`src/rtl/count_mon_pkg.sv`:
```
// count_mon_pkg: shared types for the cycle-counter monitor.
//   CNT_WIDTH : counter width shared with the upstream free-running counter
//   state_e   : monitor FSM state (IDLE/TRACK/DONE)
//   evt_t     : mismatch event {expected, actual}
package count_mon_pkg;

  localparam int unsigned CNT_WIDTH = 32;

  typedef enum logic [1:0] {
    IDLE  = 2'd0,
    TRACK = 2'd1,
    DONE  = 2'd2
  } state_e;

  typedef struct packed {
    logic [CNT_WIDTH-1:0] expected;
    logic [CNT_WIDTH-1:0] actual;
  } evt_t;

endpackage

```
`src/rtl/count_mon_fifo.sv`:
```
// count_mon_fifo: DEPTH x evt_t first-word-fall-through event buffer.
//   clk, reset_n : clock, synchronous active-low reset (empties the buffer)
//   push, data_in: write request and event; dropped when full without a pop
//   pop          : consume head (ignored while empty)
//   data_out     : head entry, read straight from storage registers
//   valid        : buffer non-empty
//   drop         : pulse for a push lost to a full buffer
module count_mon_fifo
  import count_mon_pkg::*;
#(
  parameter int unsigned DEPTH = 4
) (
  input  logic clk,
  input  logic reset_n,
  input  logic push,
  input  evt_t data_in,
  input  logic pop,
  output evt_t data_out,
  output logic valid,
  output logic drop
);

  localparam int unsigned AW = $clog2(DEPTH);
  localparam int unsigned CW = AW + 1;

  evt_t          mem [DEPTH];
  logic [AW-1:0] wr_ptr;
  logic [AW-1:0] rd_ptr;
  logic [CW-1:0] count;
  logic          full;
  logic          do_push;
  logic          do_pop;

  always_comb begin
    full    = (count == CW'(DEPTH));
    valid   = (count != '0);
    do_pop  = pop && valid;
    // A pop frees the slot being written when full, so the push is accepted.
    do_push = push && (!full || do_pop);
    drop    = push && full && !do_pop;
  end

  assign data_out = mem[rd_ptr];

  always_ff @(posedge clk) begin
    if (do_push) mem[wr_ptr] <= data_in;
  end

  // Pointers wrap naturally because DEPTH is a power of two.
  always_ff @(posedge clk) begin
    if (!reset_n) begin
      wr_ptr <= '0;
      rd_ptr <= '0;
      count  <= '0;
    end else begin
      if (do_push) wr_ptr <= wr_ptr + AW'(1);
      if (do_pop)  rd_ptr <= rd_ptr + AW'(1);
      case ({do_push, do_pop})
        2'b10:   count <= count + CW'(1);
        2'b01:   count <= count - CW'(1);
        default: count <= count;
      endcase
    end
  end

endmodule

```
`src/rtl/count_monitor.sv`:
```
// count_monitor: checks that an upstream counter starts at 0 and increments
// by one up to END_COUNT, logging each mismatch as an {expected, actual} event.
//   clk, reset_n    : clock, synchronous active-low reset
//   cnt_valid_i     : upstream counter out of reset
//   cnt_i           : upstream counter value
//   evt_valid_o     : event available at buffer head
//   evt_ready_i     : consumer accepts head event
//   evt_expected_o  : head event expected value
//   evt_actual_o    : head event observed value
//   state_o         : IDLE=0, TRACK=1, DONE=2
//   done_o, pass_o  : run complete / complete with no errors and no drops
//   err_count_o     : saturating mismatch count
//   drop_count_o    : saturating count of events lost to a full buffer
module count_monitor
  import count_mon_pkg::*;
#(
  parameter int unsigned WIDTH      = CNT_WIDTH,
  parameter int unsigned END_COUNT  = 99,
  parameter int unsigned FIFO_DEPTH = 4,
  parameter int unsigned ERR_W      = 16
) (
  input  logic             clk,
  input  logic             reset_n,
  input  logic             cnt_valid_i,
  input  logic [WIDTH-1:0] cnt_i,
  output logic             evt_valid_o,
  input  logic             evt_ready_i,
  output logic [WIDTH-1:0] evt_expected_o,
  output logic [WIDTH-1:0] evt_actual_o,
  output logic [1:0]       state_o,
  output logic             done_o,
  output logic             pass_o,
  output logic [ERR_W-1:0] err_count_o,
  output logic [7:0]       drop_count_o
);

  state_e           state;
  logic [WIDTH-1:0] expected;
  logic [ERR_W-1:0] err_count;
  logic [7:0]       drop_count;

  logic             sample;
  logic             mism;
  logic             at_end;
  logic [WIDTH-1:0] chk_exp;
  evt_t             push_evt;
  evt_t             head;
  logic             fifo_valid;
  logic             fifo_drop;

  always_comb begin
    sample            = cnt_valid_i && (state != DONE);
    chk_exp           = (state == IDLE) ? '0 : expected;
    mism              = sample && (cnt_i != chk_exp);
    at_end            = (cnt_i == WIDTH'(END_COUNT));
    push_evt.expected = chk_exp;
    push_evt.actual   = cnt_i;
  end

  count_mon_fifo #(.DEPTH(FIFO_DEPTH)) u_fifo (
    .clk      (clk),
    .reset_n  (reset_n),
    .push     (mism),
    .data_in  (push_evt),
    .pop      (evt_ready_i),
    .data_out (head),
    .valid    (fifo_valid),
    .drop     (fifo_drop)
  );

  // On a match cnt_i equals expected, so cnt_i+1 covers both the match
  // increment and the mismatch resync.
  always_ff @(posedge clk) begin
    if (!reset_n) begin
      state      <= IDLE;
      expected   <= '0;
      err_count  <= '0;
      drop_count <= '0;
    end else begin
      case (state)
        IDLE: begin
          if (cnt_valid_i) begin
            expected <= cnt_i + WIDTH'(1);
            state    <= at_end ? DONE : TRACK;
          end
        end
        TRACK: begin
          if (!cnt_valid_i) begin
            expected <= '0;
            state    <= IDLE;
          end else begin
            expected <= cnt_i + WIDTH'(1);
            if (at_end) state <= DONE;
          end
        end
        DONE:    state <= DONE;
        default: state <= IDLE;
      endcase
      if (mism && (err_count != '1))      err_count  <= err_count + ERR_W'(1);
      if (fifo_drop && (drop_count != '1)) drop_count <= drop_count + 8'd1;
    end
  end

  always_comb begin
    state_o        = state;
    done_o         = (state == DONE);
    pass_o         = done_o && (err_count == '0) && (drop_count == '0);
    err_count_o    = err_count;
    drop_count_o   = drop_count;
    evt_valid_o    = fifo_valid;
    evt_expected_o = fifo_valid ? head.expected : '0;
    evt_actual_o   = fifo_valid ? head.actual   : '0;
  end

endmodule

```
`config.mk`:
```
export PLATFORM = ihp-sg13g2
export DESIGN_NAME = count_monitor
export DESIGN_NICKNAME = d
export VERILOG_FILES = /design/src/rtl/count_mon_pkg.sv /design/src/rtl/count_mon_fifo.sv /design/src/rtl/count_monitor.sv
export SDC_FILE = /design/constraint.sdc
export NUM_CORES = 1
export LEC_CHECK = 0
export ABC_CLOCK_PERIOD_IN_PS = 4800
export BUFFER_PORTS_ARGS = -buffer_cell sg13g2_buf_1
export CAP_MARGIN = 30
export CORE_ASPECT_RATIO = 1.1
export CORE_MARGIN = 22
export CORE_UTILIZATION = 65
export DETAILED_ROUTE_END_ITERATION = 10
export GPL_ROUTABILITY_DRIVEN = 0
export PLACE_DENSITY = 0.88
export SETUP_SLACK_MARGIN = 0.3
export SLEW_MARGIN = 20
export SYNTH_ARGS = -nofsm -noshare
export SYNTH_HDL_FRONTEND = slang
export SYNTH_SLANG_ARGS = --single-unit
```
`constraint.sdc`:
```
create_clock -name clk -period 4.8 [get_ports clk]
set_input_delay 0.72 -clock clk [delete_from_list [all_inputs] [get_ports clk]]
set_output_delay 0.72 -clock clk [all_outputs]
set_load 0.01 [all_outputs]
```
## After elaboration in Yosys (flattened, before gate mapping)

Memory sizes are Yosys's and may differ from the RTL's. A register that Yosys moved wholly into a read port is not among the register bits.
Index checks and enable logic that the tools add are counted.

| storage, ports and cells | value |
|---|---|
| output and inout bits | 93 |
| memories | 1 |
| flip-flop bits (word level) | 65 |
| logic and storage cells | 64 |
| RAM bits | 256 |
| input bits | 36 |

Memories:

| memory | depth | width | read ports | clocked after Yosys merged registers in | write ports | line | text |
|---|---|---|---|---|---|---|---|
| u_fifo.mem | 4 | 64 | 1 | 1 | 1 | count_mon_fifo.sv:26 | `evt_t mem [DEPTH];` |

| cells by class | value |
|---|---|
| mux-type cells | 16 |
| eq/ne operators | 12 |
| reductions and logical operators | 21 |
| $add $sub $neg | 7 |

Operators by type and width:

| operator | count |
|---|---|
| 2-to-1 mux 32 bit | 5 |
| one-hot mux 32 bit (2 select lines) | 1 |
| adder 32 x 1 -> 32 bit (second input constant) | 1 |
| equality test 32 x 7 -> 1 bit (second input constant) | 1 |
| != test 32 bit | 1 |
| adder 16 x 1 -> 16 bit (second input constant) | 1 |
| zero test 16 bit | 1 |
| != test 16 bit (second input constant) | 1 |
| 2-to-1 mux 2 bit | 6 |
| logical AND 1 bit | 10 |
| adder 8 x 1 -> 8 bit (second input constant) | 1 |
| zero test 8 bit | 1 |
| != test 8 bit (second input constant) | 1 |
| one-hot mux 2 bit (3 select lines) | 1 |
| one-hot mux 3 bit (2 select lines) | 1 |
| adder 2 x 1 -> 2 bit (second input constant) | 2 |
| equality test 2 x 1 -> 1 bit (second input constant) | 2 |
| equality test 2 bit (second input constant) | 2 |
| != test 2 bit (second input constant) | 2 |
| AND reduction 2 bit | 2 |
| nonzero test 2 bit | 2 |
| adder 3 x 1 -> 3 bit (second input constant) | 1 |
| equality test 3 bit (second input constant) | 1 |
| != test 3 bit (second input constant) | 1 |
| other kinds (6) | 8 |

## Logic depth before layout (Yosys ltp)

Gate-level depths: netlist of the first run.

| depth | value |
|---|---|
| word-level depth | 7 |
| depth in mapped cells | 13 |
| depth with buffers taken out | 8 |

## Modules after synthesis

A second synthesis of the first run with hierarchy kept.

| second synthesis, totals | value |
|---|---|
| cell total of the unflattened synthesis | 1298 |
| area total of the unflattened synthesis | 30285.5 µm² |

Modules (own cells, without submodules):

| module | sequential area each (µm²) | instances | cells each | area each (µm²) |
|---|---|---|---|---|
| count_mon_fifo | 12982.0 | 1 | 678 | 21832.7 |
| count_monitor | 2841.4 | 1 | 620 | 8452.8 |

## Least setup slack after synthesis of the first run

OpenSTA, ideal clock, no wires.

| path | value |
|---|---|
| path type | in2reg |
| start point | input cnt_i[3] |
| end point | register expected[30] |
| arrival time | 2.226 ns |
| library setup time | 0.119 ns |
| stages on the path | 12 |
| data required time | 4.681 ns |
| buffers on the path | 4 |
| slack | 2.455 ns |
| cells stage by stage | buf_8 -> nand4_1 -> buf_4 -> nor4_2 -> nand3_1 -> buf_4 -> nor3_2 -> and4_1 -> buf_8 -> and3_1 -> mux2_1 -> a21o_1 |

| between the ends | value |
|---|---|
| cells in the longest elaborated chain, start to end | 3 |
| elaborated cells on any way between the ends | 4 |
| those cells by class | add/sub: 1; mux: 3 |

RTL lines:

| what | line | text |
|---|---|---|
| start, declared | count_monitor.sv:25 | `input logic [WIDTH-1:0] cnt_i,` |
| adder 32 x 1 -> 32 bit (*) | count_monitor.sv:83, count_monitor.sv:92 |  |
| 2-to-1 mux 32 bit (on tied branches) | count_monitor.sv:88, count_monitor.sv:82 |  |
| one-hot mux 32 bit (2 select lines) (*) | count_monitor.sv:80 | `case (state)` |
| end signal, assigned | count_monitor.sv:83 | `expected <= cnt_i + WIDTH'(1);` |
| end signal, assigned | count_monitor.sv:92 | `expected <= cnt_i + WIDTH'(1);` |
| end, declared | count_monitor.sv:38 | `logic [WIDTH-1:0] expected;` |

Every way passes the cells marked *; elsewhere a longest branch is shown, timed or not. The select of a mux whose other input is x is not followed.
A chain may end at the register's enable or synchronous reset.

## Final worst setup path of the first run

| path | value |
|---|---|
| start point | register state[0], in the netlist state_o[0] |
| end point | memory u_fifo.mem[1][41] (netlist name) |

| between the ends | value |
|---|---|
| cells in the longest elaborated chain, start to end | 7 |
| elaborated cells on any way between the ends | 9 |
| those cells by class | eq/ne: 2; mux: 3; reduce/logical: 4 |

RTL lines:

| what | line | text |
|---|---|---|
| start, declared | count_monitor.sv:37 | `state_e state;` |
| start signal, assigned | count_monitor.sv:84 | `state <= at_end ? DONE : TRACK;` |
| zero test 2 bit | count_monitor.sv:53 | `chk_exp = (state == IDLE) ? '0 : expected;` |
| 2-to-1 mux 32 bit | count_monitor.sv:53 |  |
| != test 32 bit | count_monitor.sv:54 | `mism = sample && (cnt_i != chk_exp);` |
| logical AND 1 bit | count_monitor.sv:54 |  |
| logical AND 1 bit | count_mon_fifo.sv:39 | `do_push = push && (!full \|\| do_pop);` |
| 2-to-1 mux 1 bit | count_mon_fifo.sv:46 | `if (do_push) mem[wr_ptr] <= data_in;` |
| 2-to-1 mux 1 bit (implied by the code) | count_mon_fifo.sv:46 |  |
| end, declared | count_mon_fifo.sv:26 |  |

Parallel ways exist; a longest one is shown, timed or not.

==> results.json, run 1 <==
{
  "max_freq_mhz": 325,
  "drc": 0,
  "cts_sinks": 323,
  "total_power_mw": 7.48,
  "worstPathRequired_ns": 4.99,
  "ys_ff_latch": 323,
  "slew_headroom_pct": 76.3,
  "cts_buffers": 50,
  "drt_wl_total_mm": 57.9,
  "p_per_area_nw_per_um2": 213,
  "rows": 59,
  "routedWlPerCell_um": 31.3,
  "whs_ns": 0.307,
  "grt_usage_pct": 11.4,
  "rsz0062_at_grt": "false",
  "layout-drive-gt1-share_pct": 3.94,
  "p_leak_nw": 895,
  "dr.pass1.iters": 5,
  "drv_cap": 0,
  "h-tree-depth": 3,
  "drt_iter0_markers": 650,
  "dp_hpwl_mm": 43.4,
  "end_kind": "flip-flop",
  "cts_setup_buffers": 0,
  "initial_core_util_pct": 65.5,
  "worst_pin_slew_ns": 0.595,
  "grt_max_degree": 9,
  "criticalPathCategory": "reg -> reg",
  "run_status": "finished clean",
  "grt_pass1_vias": 11900,
  "synth-seq-area-share_pct": 53.1,
  "dieHeight_um": 269,
  "die-area_um2": 66600,
  "final_core_util_pct": 77.2,
  "clock_path_buffers": 3,
  "drv_slew": 0,
  "worstPathMaxFanout": 8,
  "finalCritPeriodShare_pct": 64.1,
  "ant_nets": 0,
  "diodes": 0,
  "nWellTaps": 0,
  "fin_skew_ns": 0.0153,
  "grt.overflow.total": 0,
  "clkTransAtPathRegs_ns": 0.03,
  "area_growth_pct": 17.9,
  "ios": 129,
  "num_vias": 11500,
  "multiInputGateArea_um2": 12500,
  "postSynthCellCount": 1329,
  "ctsResizeCount": 0,
  "post-route-min-period_ns": 3.07,
  "tns_ns": 0,
  "hold_class": "reg -> reg",
  "hold_viol": 0,
  "port-buffer-count": 128,
  "syn_area_um2": 29800,
  "final_nets": 1882,
  "fp.coreArea_um2": 45500,
  "holdBufCountCts": 0,
  "yosysWarnings": 1,
  "clk_latency_ns": 0.32,
  "routed_via_density": 6.19,
  "drv_fanout": 0,
  "cts_tree": "done",
  "regArea_um2": 15800,
  "crit_arrival_ns": 3.27,
  "grt_pass1_wl_mm": 88.5,
  "vdd_drop_max_mv": 3.62,
  "root_buffer": "buf_8",
  "synth_cell_types": 38,
  "setup_viol": 0,
  "start_kind": "flip-flop",
  "syn_avg_cell_area_um2": 22.4,
  "fillers": 1756,
  "die_w_um": 248,
  "antenna_found_initial": 0
}
layout make-up:
| class | count | area share, % |
|---|---|---|
| multi-input cells | 859 | 35.5 |
| flip-flops and latches | 323 | 45.1 |
| repair buffers | 259 | 5.37 |
| inverters | 30 | 0.465 |
| tie cells | 323 | 6.68 |
| clock buffers | 58 | 6.94 |
per-layer routing:
metal	vias up	routed length [um]	global-route usage [%]
Metal4	9	2890	0.444
Metal5	-	72	0
Metal1	5744	-	-
Metal2	5308	31200	29.9
Metal3	394	23800	16.7
placed cells by master, fill, tap and decap left out, drive strengths merged:
cell type and n:
nand2b 4, nor2b 131, inv 30, a221oi 4, xnor2 26, nand4 15, nand3 35, a21o 13
and4 8, nor4 15, nor2 72, tiehi 323, mux2 269, and2 36, nor3 9, dfrbpq 323
or3 2, xor2 16, or4 3, nand2 35, mux4 64, o21ai 38, and3 10, or2 2
a21oi 20, buf 317, a22oi 32
report_power, final:
part	internal [mW]	total, mW	switching, mW
logic	0.442	0.749	0.307
registers	4.16	4.32	0.156
clock network	1.61	2.41	0.801
Yosys cell counts (all sizes together):
master  instances  share of area, %
xor2           16              0.78
nand2          35              0.86
a221oi          4              0.19
and2           36               1.1
nand4          15              0.55
a21o           13              0.55
a22oi          32               1.2
dfrbpq        323                53
nand3          35               1.1
nand2b          4              0.12
xnor2          26               1.3
or4             3              0.15
or3             2             0.085
nor2           72               1.8
nor4           15              0.62
and4            8              0.40
o21ai          38               1.2
a21oi          20              0.61
mux2          269                16
nor2b         131               4.0
nor3            9              0.30
tiehi           1             0.024
mux4           64               8.2
buf           116               4.5
and3           10              0.43
inv            30              0.55
or2             2             0.061
worst paths after layout:
check | start | slack, ns | endpoint | cells past startpoint
worst max register to register | state_o[0] | 1.73 | u_fifo.mem[1][41] | 13
worst min-delay path | expected[31] | 0.31 | expected[31] | 2
worst max-delay path | state_o[0] | 1.73 | u_fifo.mem[1][41] | 13
worst min register to register | expected[31] | 0.31 | expected[31] | 2
metrics by stage:
step                      instances  worst slack, ns  instance area (um2)
after floorplan                1651             2.45                32100
after global placement         1794             1.57                32700
after detailed placement       1794             1.52                32700
after CTS                      1852             1.81                35100
after global routing           1852             1.54                35100
final                          1852             1.73                35100
kinds of logic (layout without fill, tap and decap cells):
kind of cell | count (synthesis) | in the layout | share of synthesized area (%)
compound gates | 107 | 107 | 3.68
xor+xnor | 42 | 42 | 2.05
buf+inv | 146 | 347 | 5.04
flops | 323 | 323 | 53.1
mux | 333 | 333 | 24.6
other cells | 1 | 323 | 0.0244
simple gates | 377 | 377 | 11.5
critical path: stages, from the launching register on:
cell and delay [ns]:
dfrbpq_1 0.21, nor2_1 0.29, buf_1 0.21, buf_1 0.22
o21ai_1 0.11, o21ai_1 0.06, nand4_1 0.18, nor2_1 0.19
a221oi_1 0.24, nand3_1 0.25, buf_1 0.30, buf_1 0.23
buf_1 0.24, mux2_1 0.20
flip-flops by register name, indices dropped and copies added (netlist names), named ones only:
register,count
u_fifo.mem,256
state_o,2
expected,32
err_count_o,16
drop_count_o,8
u_fifo.count,3
u_fifo.rd_ptr,2
u_fifo.wr_ptr,2
(Power assumes the default switching activity.)
==> run 2: changes to the inputs <==
- ABC_CLOCK_PERIOD_IN_PS: 4800 -> 3050
- CORE_UTILIZATION: 65 -> 60
- PLACE_DENSITY: 0.88 -> 0.82
- clock period: 4.8 -> 3.05 ns (I/O delays scaled with it)
==> run 2 against run 1 <==
Worst setup slack got worse by 1.2 ns. Maximum frequency increased by 22%. Global-route usage decreased by 0.99 points. Non-clock buffer count increased by 20. Via count decreased by 2.5%. Die area increased by 6.9%. Wire length decreased by 2.7%. Power increased by 57%. Utilization decreased by 4.8 points. Clock skew decreased by 0.0039 ns. Sequential share of layout area decreased by 0.36 points. Combinational power increased by 56%. Largest cell class unchanged. Largest power group unchanged. Highest routed layer is now Metal4.
==> results.json, run 2 (synthesized netlist as in run 1, its figures left out) <==
{
  "run_status": "finished clean",
  "routedWlPerCell_um": 30.1,
  "initial_core_util_pct": 60.9,
  "post-route-min-period_ns": 2.53,
  "p_sw_mw": 1.98,
  "area_growth_pct": 18.8,
  "port-buffer-count": 128,
  "path_delay_family": "buffers and inverters",
  "drt_wl_total_mm": 56.3,
  "tns_ns": 0,
  "criticalPathCategory": "reg -> reg",
  "clk_latency_ns": 0.32,
  "pwr-share-seq_pct": 57.7,
  "ios": 129,
  "largest_reg_flops": 256,
  "slowest_stage": "buf_1",
  "path_cells": "nor2_1, buf_1, buf_2, o21ai_1, o21ai_1, nand4_1, nor2_2, a221oi_1, nand3_1, buf_1, buf_1, mux2_1",
  "intPower_mw": 9.79,
  "regMostFlops": "u_fifo.mem",
  "swShare_pct": 16.8,
  "p_leak_nw": 1090,
  "hold_class": "reg -> reg",
  "hold_viol": 0,
  "setup_slack_ns": 0.522,
  "fillers": 2022,
  "use_metal3_pct": 15.9,
  "layout-drive-gt1-share_pct": 5.07,
  "h-tree-depth": 3,
  "ant_nets": 0,
  "antenna_found_initial": 0,
  "fp.coreArea_um2": 48900,
  "design_area_um2": 35400,
  "end_kind": "flip-flop",
  "clkTransAtPathRegs_ns": 0.03,
  "vdd_drop_max_mv": 5.92,
  "drc": 0,
  "setup_viol": 0,
  "regArea_um2": 15800,
  "drv_slew": 0,
  "dr.pass1.iters": 5,
  "holdBufCountCts": 0,
  "grt_usage_pct": 10.4,
  "diodes": 0,
  "start_kind": "flip-flop",
  "rows": 61,
  "critical_path_buf_inv_count": 4,
  "drt_iter0_markers": 571,
  "p_clk_share_pct": 32.3,
  "slew_headroom_pct": 78.9,
  "drv_fanout": 0,
  "grt_use_metal4_pct": 0.110,
  "worstPathRequired_ns": 3.25,
  "total_power_mw": 11.8,
  "ctsResizeCount": 0,
  "crit_arrival_ns": 2.72,
  "cts_buffers": 50,
  "dieHeight_um": 278,
  "grt_pass1_wl_mm": 86.0,
  "grtUsagemetal2_pct": 26.6,
  "drv_cap": 0,
  "grt.overflow.total": 0,
  "num_vias": 11200,
  "worstPathMaxFanout": 8,
  "finalCritPeriodShare_pct": 82.9,
  "detailedPlace.worstSlack_ns": 0.340,
  "multiInputGateArea_um2": 12500,
  "grt_pass1_vias": 11700,
  "busiest_layer": "Metal2",
  "combPwrFrac_pct": 9.9,
  "final_cell_mix": "dfrbpq_1, tiehi, mux2_1, buf_1, nor2b_1",
  "crit_path_max_incr_delay_ns": 0.28,
  "worst_pin_slew_ns": 0.528,
  "grt_max_degree": 9,
  "fin_skew_ns": 0.0113,
  "rsz0062_at_grt": "false",
  "die-area_um2": 71200,
  "max_freq_mhz": 396,
  "p_per_area_nw_per_um2": 333,
  "dp_hpwl_mm": 43.2,
  "final_nets": 1902,
  "cts_tree": "done",
  "rrSetupSlack_ns": 0.52,
  "place_area_um2": 32900,
  "clock_path_buffers": 3,
  "nWellTaps": 0,
  "routed_via_density": 5.97,
  "die_w_um": 256,
  "cp_common_cell": "buf_1",
  "cts_sinks": 323,
  "root_buffer": "buf_8"
}
run 2: timing repair:
item / CTS / global route
endpoints found under the hold margin: 0 / 0
endpoints found under the setup margin: 0 / 62
setup buffers: 0 / 5
run 2: stage by stage:
stage	instances	util [%]	hold WS, ns
after floorplan	1651	-	0.270
after global placement	1808	67.3	0.286
after detailed placement	1809	67.3	0.287
after global routing	1872	72.3	0.324
after CTS	1867	72.2	0.294
final	1872	72.3	0.294
run 2: cell type report:
cell class / count / area share, %
inverter: 30 / 0.461
timing repair buffer: 279 / 6.13
clock buffer: 58 / 6.88
multi-input combinational: 859 / 35.2
tie: 323 / 6.62
sequential: 323 / 44.7
run 2: layer usage:
layer   wire [um]  up-vias
Metal1          -     5789
Metal2      30400     5091
Metal3      24000      291
Metal4       1870        0
Metal5          0        -
run 2: final timing paths:
kind,start,depth (start not counted),endpoint
setup reg to reg,state_o[0],12,u_fifo.mem[0][15]
hold / removal,expected[31],2,expected[31]
setup / recovery,state_o[0],12,u_fifo.mem[0][15]
hold reg to reg,expected[31],2,expected[31]
run 2: power by group through the flow:
| stage | Clock, mW | Sequential [mW] | Combinational [mW] |
|---|---|---|---|
| 2_1_floorplan | 0 | 6.73 | 0.961 |
| 3_5_place_dp | 0 | 6.84 | 1.15 |
| 3_3_place_gp | 0 | 6.81 | 1.13 |
| 6_report | 3.81 | 6.79 | 1.17 |
| 5_1_grt | 3.96 | 6.84 | 1.26 |
| 4_1_cts | 3.82 | 6.80 | 1.17 |
run 2: worst register-to-register path, stage delays in order (launching register included):
cell and delay [ns]:
dfrbpq_1 0.20, nor2_1 0.23, buf_1 0.22, buf_2 0.17
o21ai_1 0.09, o21ai_1 0.06, nand4_1 0.18, nor2_2 0.16
a221oi_1 0.23, nand3_1 0.11, buf_1 0.28, buf_1 0.26
mux2_1 0.21
==> run 3: changes to the inputs <==
- ABC_CLOCK_PERIOD_IN_PS: 3050 -> 2600
- clock period: 3.05 -> 2.6 ns (I/O delays scaled with it)
==> run 3 against run 2 <==
Clock power grew 17%. Sequential power grew 17%. Clock skew shrank 0.0018 ns. Final area is essentially flat. Final cell count shrank 0.11%. Non-clock buffer count shrank 2. Wire length grew 2.1%. Register-to-register slack lost 0.05 ns. Hold slack gained 0.021 ns. Largest power group unchanged.
==> results.json, run 3 (synthesized netlist as in run 1, its figures left out) <==
{
  "grt.overflow.total": 0,
  "cts_sinks": 323,
  "worst_pin_slew_ns": 0.408,
  "crit_arrival_ns": 2.32,
  "finalCritPeriodShare_pct": 81.6,
  "antenna_found_initial": 0,
  "vdd_drop_max_mv": 5.83,
  "start_kind": "flip-flop",
  "ant_nets": 0,
  "holdBufCountCts": 0,
  "end_kind": "flip-flop",
  "layout-drive-gt1-share_pct": 5.83,
  "drv_slew": 0,
  "largest_reg_flops": 256,
  "drt_wl_total_mm": 57.5,
  "ios": 129,
  "regMostFlops": "u_fifo.mem",
  "path_cells": "nor2_2, buf_1, o21ai_1, o21ai_1, nand4_1, nor2_1, a221oi_1, buf_2, nand3_1, buf_2, buf_2, mux2_1",
  "grt_pass1_wl_mm": 87.6,
  "top_layer": "Metal4",
  "nWellTaps": 0,
  "place_area_um2": 32900,
  "grt_max_degree": 9,
  "routed_via_density": 6.04,
  "cts_buffers": 50,
  "clk_latency_ns": 0.32,
  "post-route-min-period_ns": 2.12,
  "slowest_stage": "dfrbpq_1",
  "root_buffer": "buf_8",
  "design_area_um2": 35400,
  "p_leak_nw": 1090,
  "drv_fanout": 0,
  "worstPathRequired_ns": 2.79,
  "routedWlPerCell_um": 30.8,
  "h-tree-depth": 3,
  "grt_usage_pct": 10.6,
  "cts_tree": "done",
  "run_status": "finished clean",
  "wl_metal4_mm": 2.12,
  "num_vias": 11300,
  "worstPathMaxFanout": 8,
  "die-area_um2": 71200,
  "hold_class": "reg -> reg",
  "fp.coreArea_um2": 48900,
  "rsz0062_at_grt": "false",
  "setup_viol": 0,
  "final_cell_mix": "dfrbpq_1, tiehi, mux2_1, buf_1, nor2b_1",
  "cp_common_cell": "buf_2",
  "grt_pass1_vias": 11900,
  "rows": 61,
  "criticalPathCategory": "reg -> reg",
  "setup_slack_ns": 0.477,
  "clock_path_buffers": 3,
  "hold_viol": 0,
  "slew_headroom_pct": 83.7,
  "diodes": 0,
  "die_w_um": 256,
  "fin_skew_ns": 0.00958,
  "metal2Wirelength_mm": 31.4,
  "drc": 0,
  "drt_iter0_markers": 664,
  "initial_core_util_pct": 60.9,
  "dieHeight_um": 278,
  "routed-wl-metal3_mm": 24.0,
  "area_growth_pct": 18.8,
  "clkTransAtPathRegs_ns": 0.03,
  "final_nets": 1900,
  "total_power_mw": 13.8,
  "crit_path_max_incr_delay_ns": 0.22,
  "dp_hpwl_mm": 43.9,
  "max_freq_mhz": 471,
  "critical_path_buf_inv_count": 4,
  "p_per_area_nw_per_um2": 390,
  "port-buffer-count": 128,
  "dr.pass1.iters": 5,
  "fin_cells": 1870,
  "tns_ns": 0,
  "drv_cap": 0,
  "place_inst": 1810,
  "path_delay_family": "buffers and inverters",
  "detailedPlace.worstSlack_ns": 0.114
}
## run 3: cell count changes in the layout (fill, tap and decap cells not counted), sizes merged
cell / before / now
buf: 337 / 335
## run 3: path summary, 6_finish.rpt
path                startpoint           endpoint  slack, ns  cells after the start
max                 state_o[0]  u_fifo.mem[1][58]       0.48                     12
min          u_fifo.mem[0][49]  u_fifo.mem[0][49]       0.32                      1
max reg2reg         state_o[0]  u_fifo.mem[1][58]       0.48                     12
min reg2reg  u_fifo.mem[0][49]  u_fifo.mem[0][49]       0.32                      1
## run 3: report_power, final
group	switching (mW)	total [mW]	internal, mW
combinational	0.553	1.38	0.829
clock	1.47	4.45	2.98
sequential	0.285	7.97	7.69
## run 3: repair_timing
action	in CTS	in global routing
gates resized for setup	0	2
pin swaps	1	0
setup buffers	2	0
endpoints found under the setup margin	42	192
endpoints found under the hold margin	0	0
## run 3: layer usage
| metal | GRT usage, % | vias up |
|---|---|---|
| Metal5 | 0 | - |
| Metal4 | 0.416 | 0 |
| Metal2 | 27.4 | 5211 |
| Metal3 | 15.8 | 293 |
| Metal1 | - | 5795 |
## run 3: final cells by class
type,instances,area (um2)
Multi-Input combinational cell,859,12500
Clock buffer,58,2430
Inverter,30,163
Tie cell,323,2340
Timing Repair Buffer,277,2160
Fill cell,2024,13500
Sequential cell,323,15800
## run 3: metrics by stage
| step | hold slack, ns | utilization, % |
|---|---|---|
| after detailed placement | 0.309 | 67.3 |
| final | 0.315 | 72.3 |
| after global routing | 0.326 | 72.3 |
| after floorplan | 0.270 | - |
| after CTS | 0.316 | 72.3 |
| after global placement | 0.287 | 67.3 |
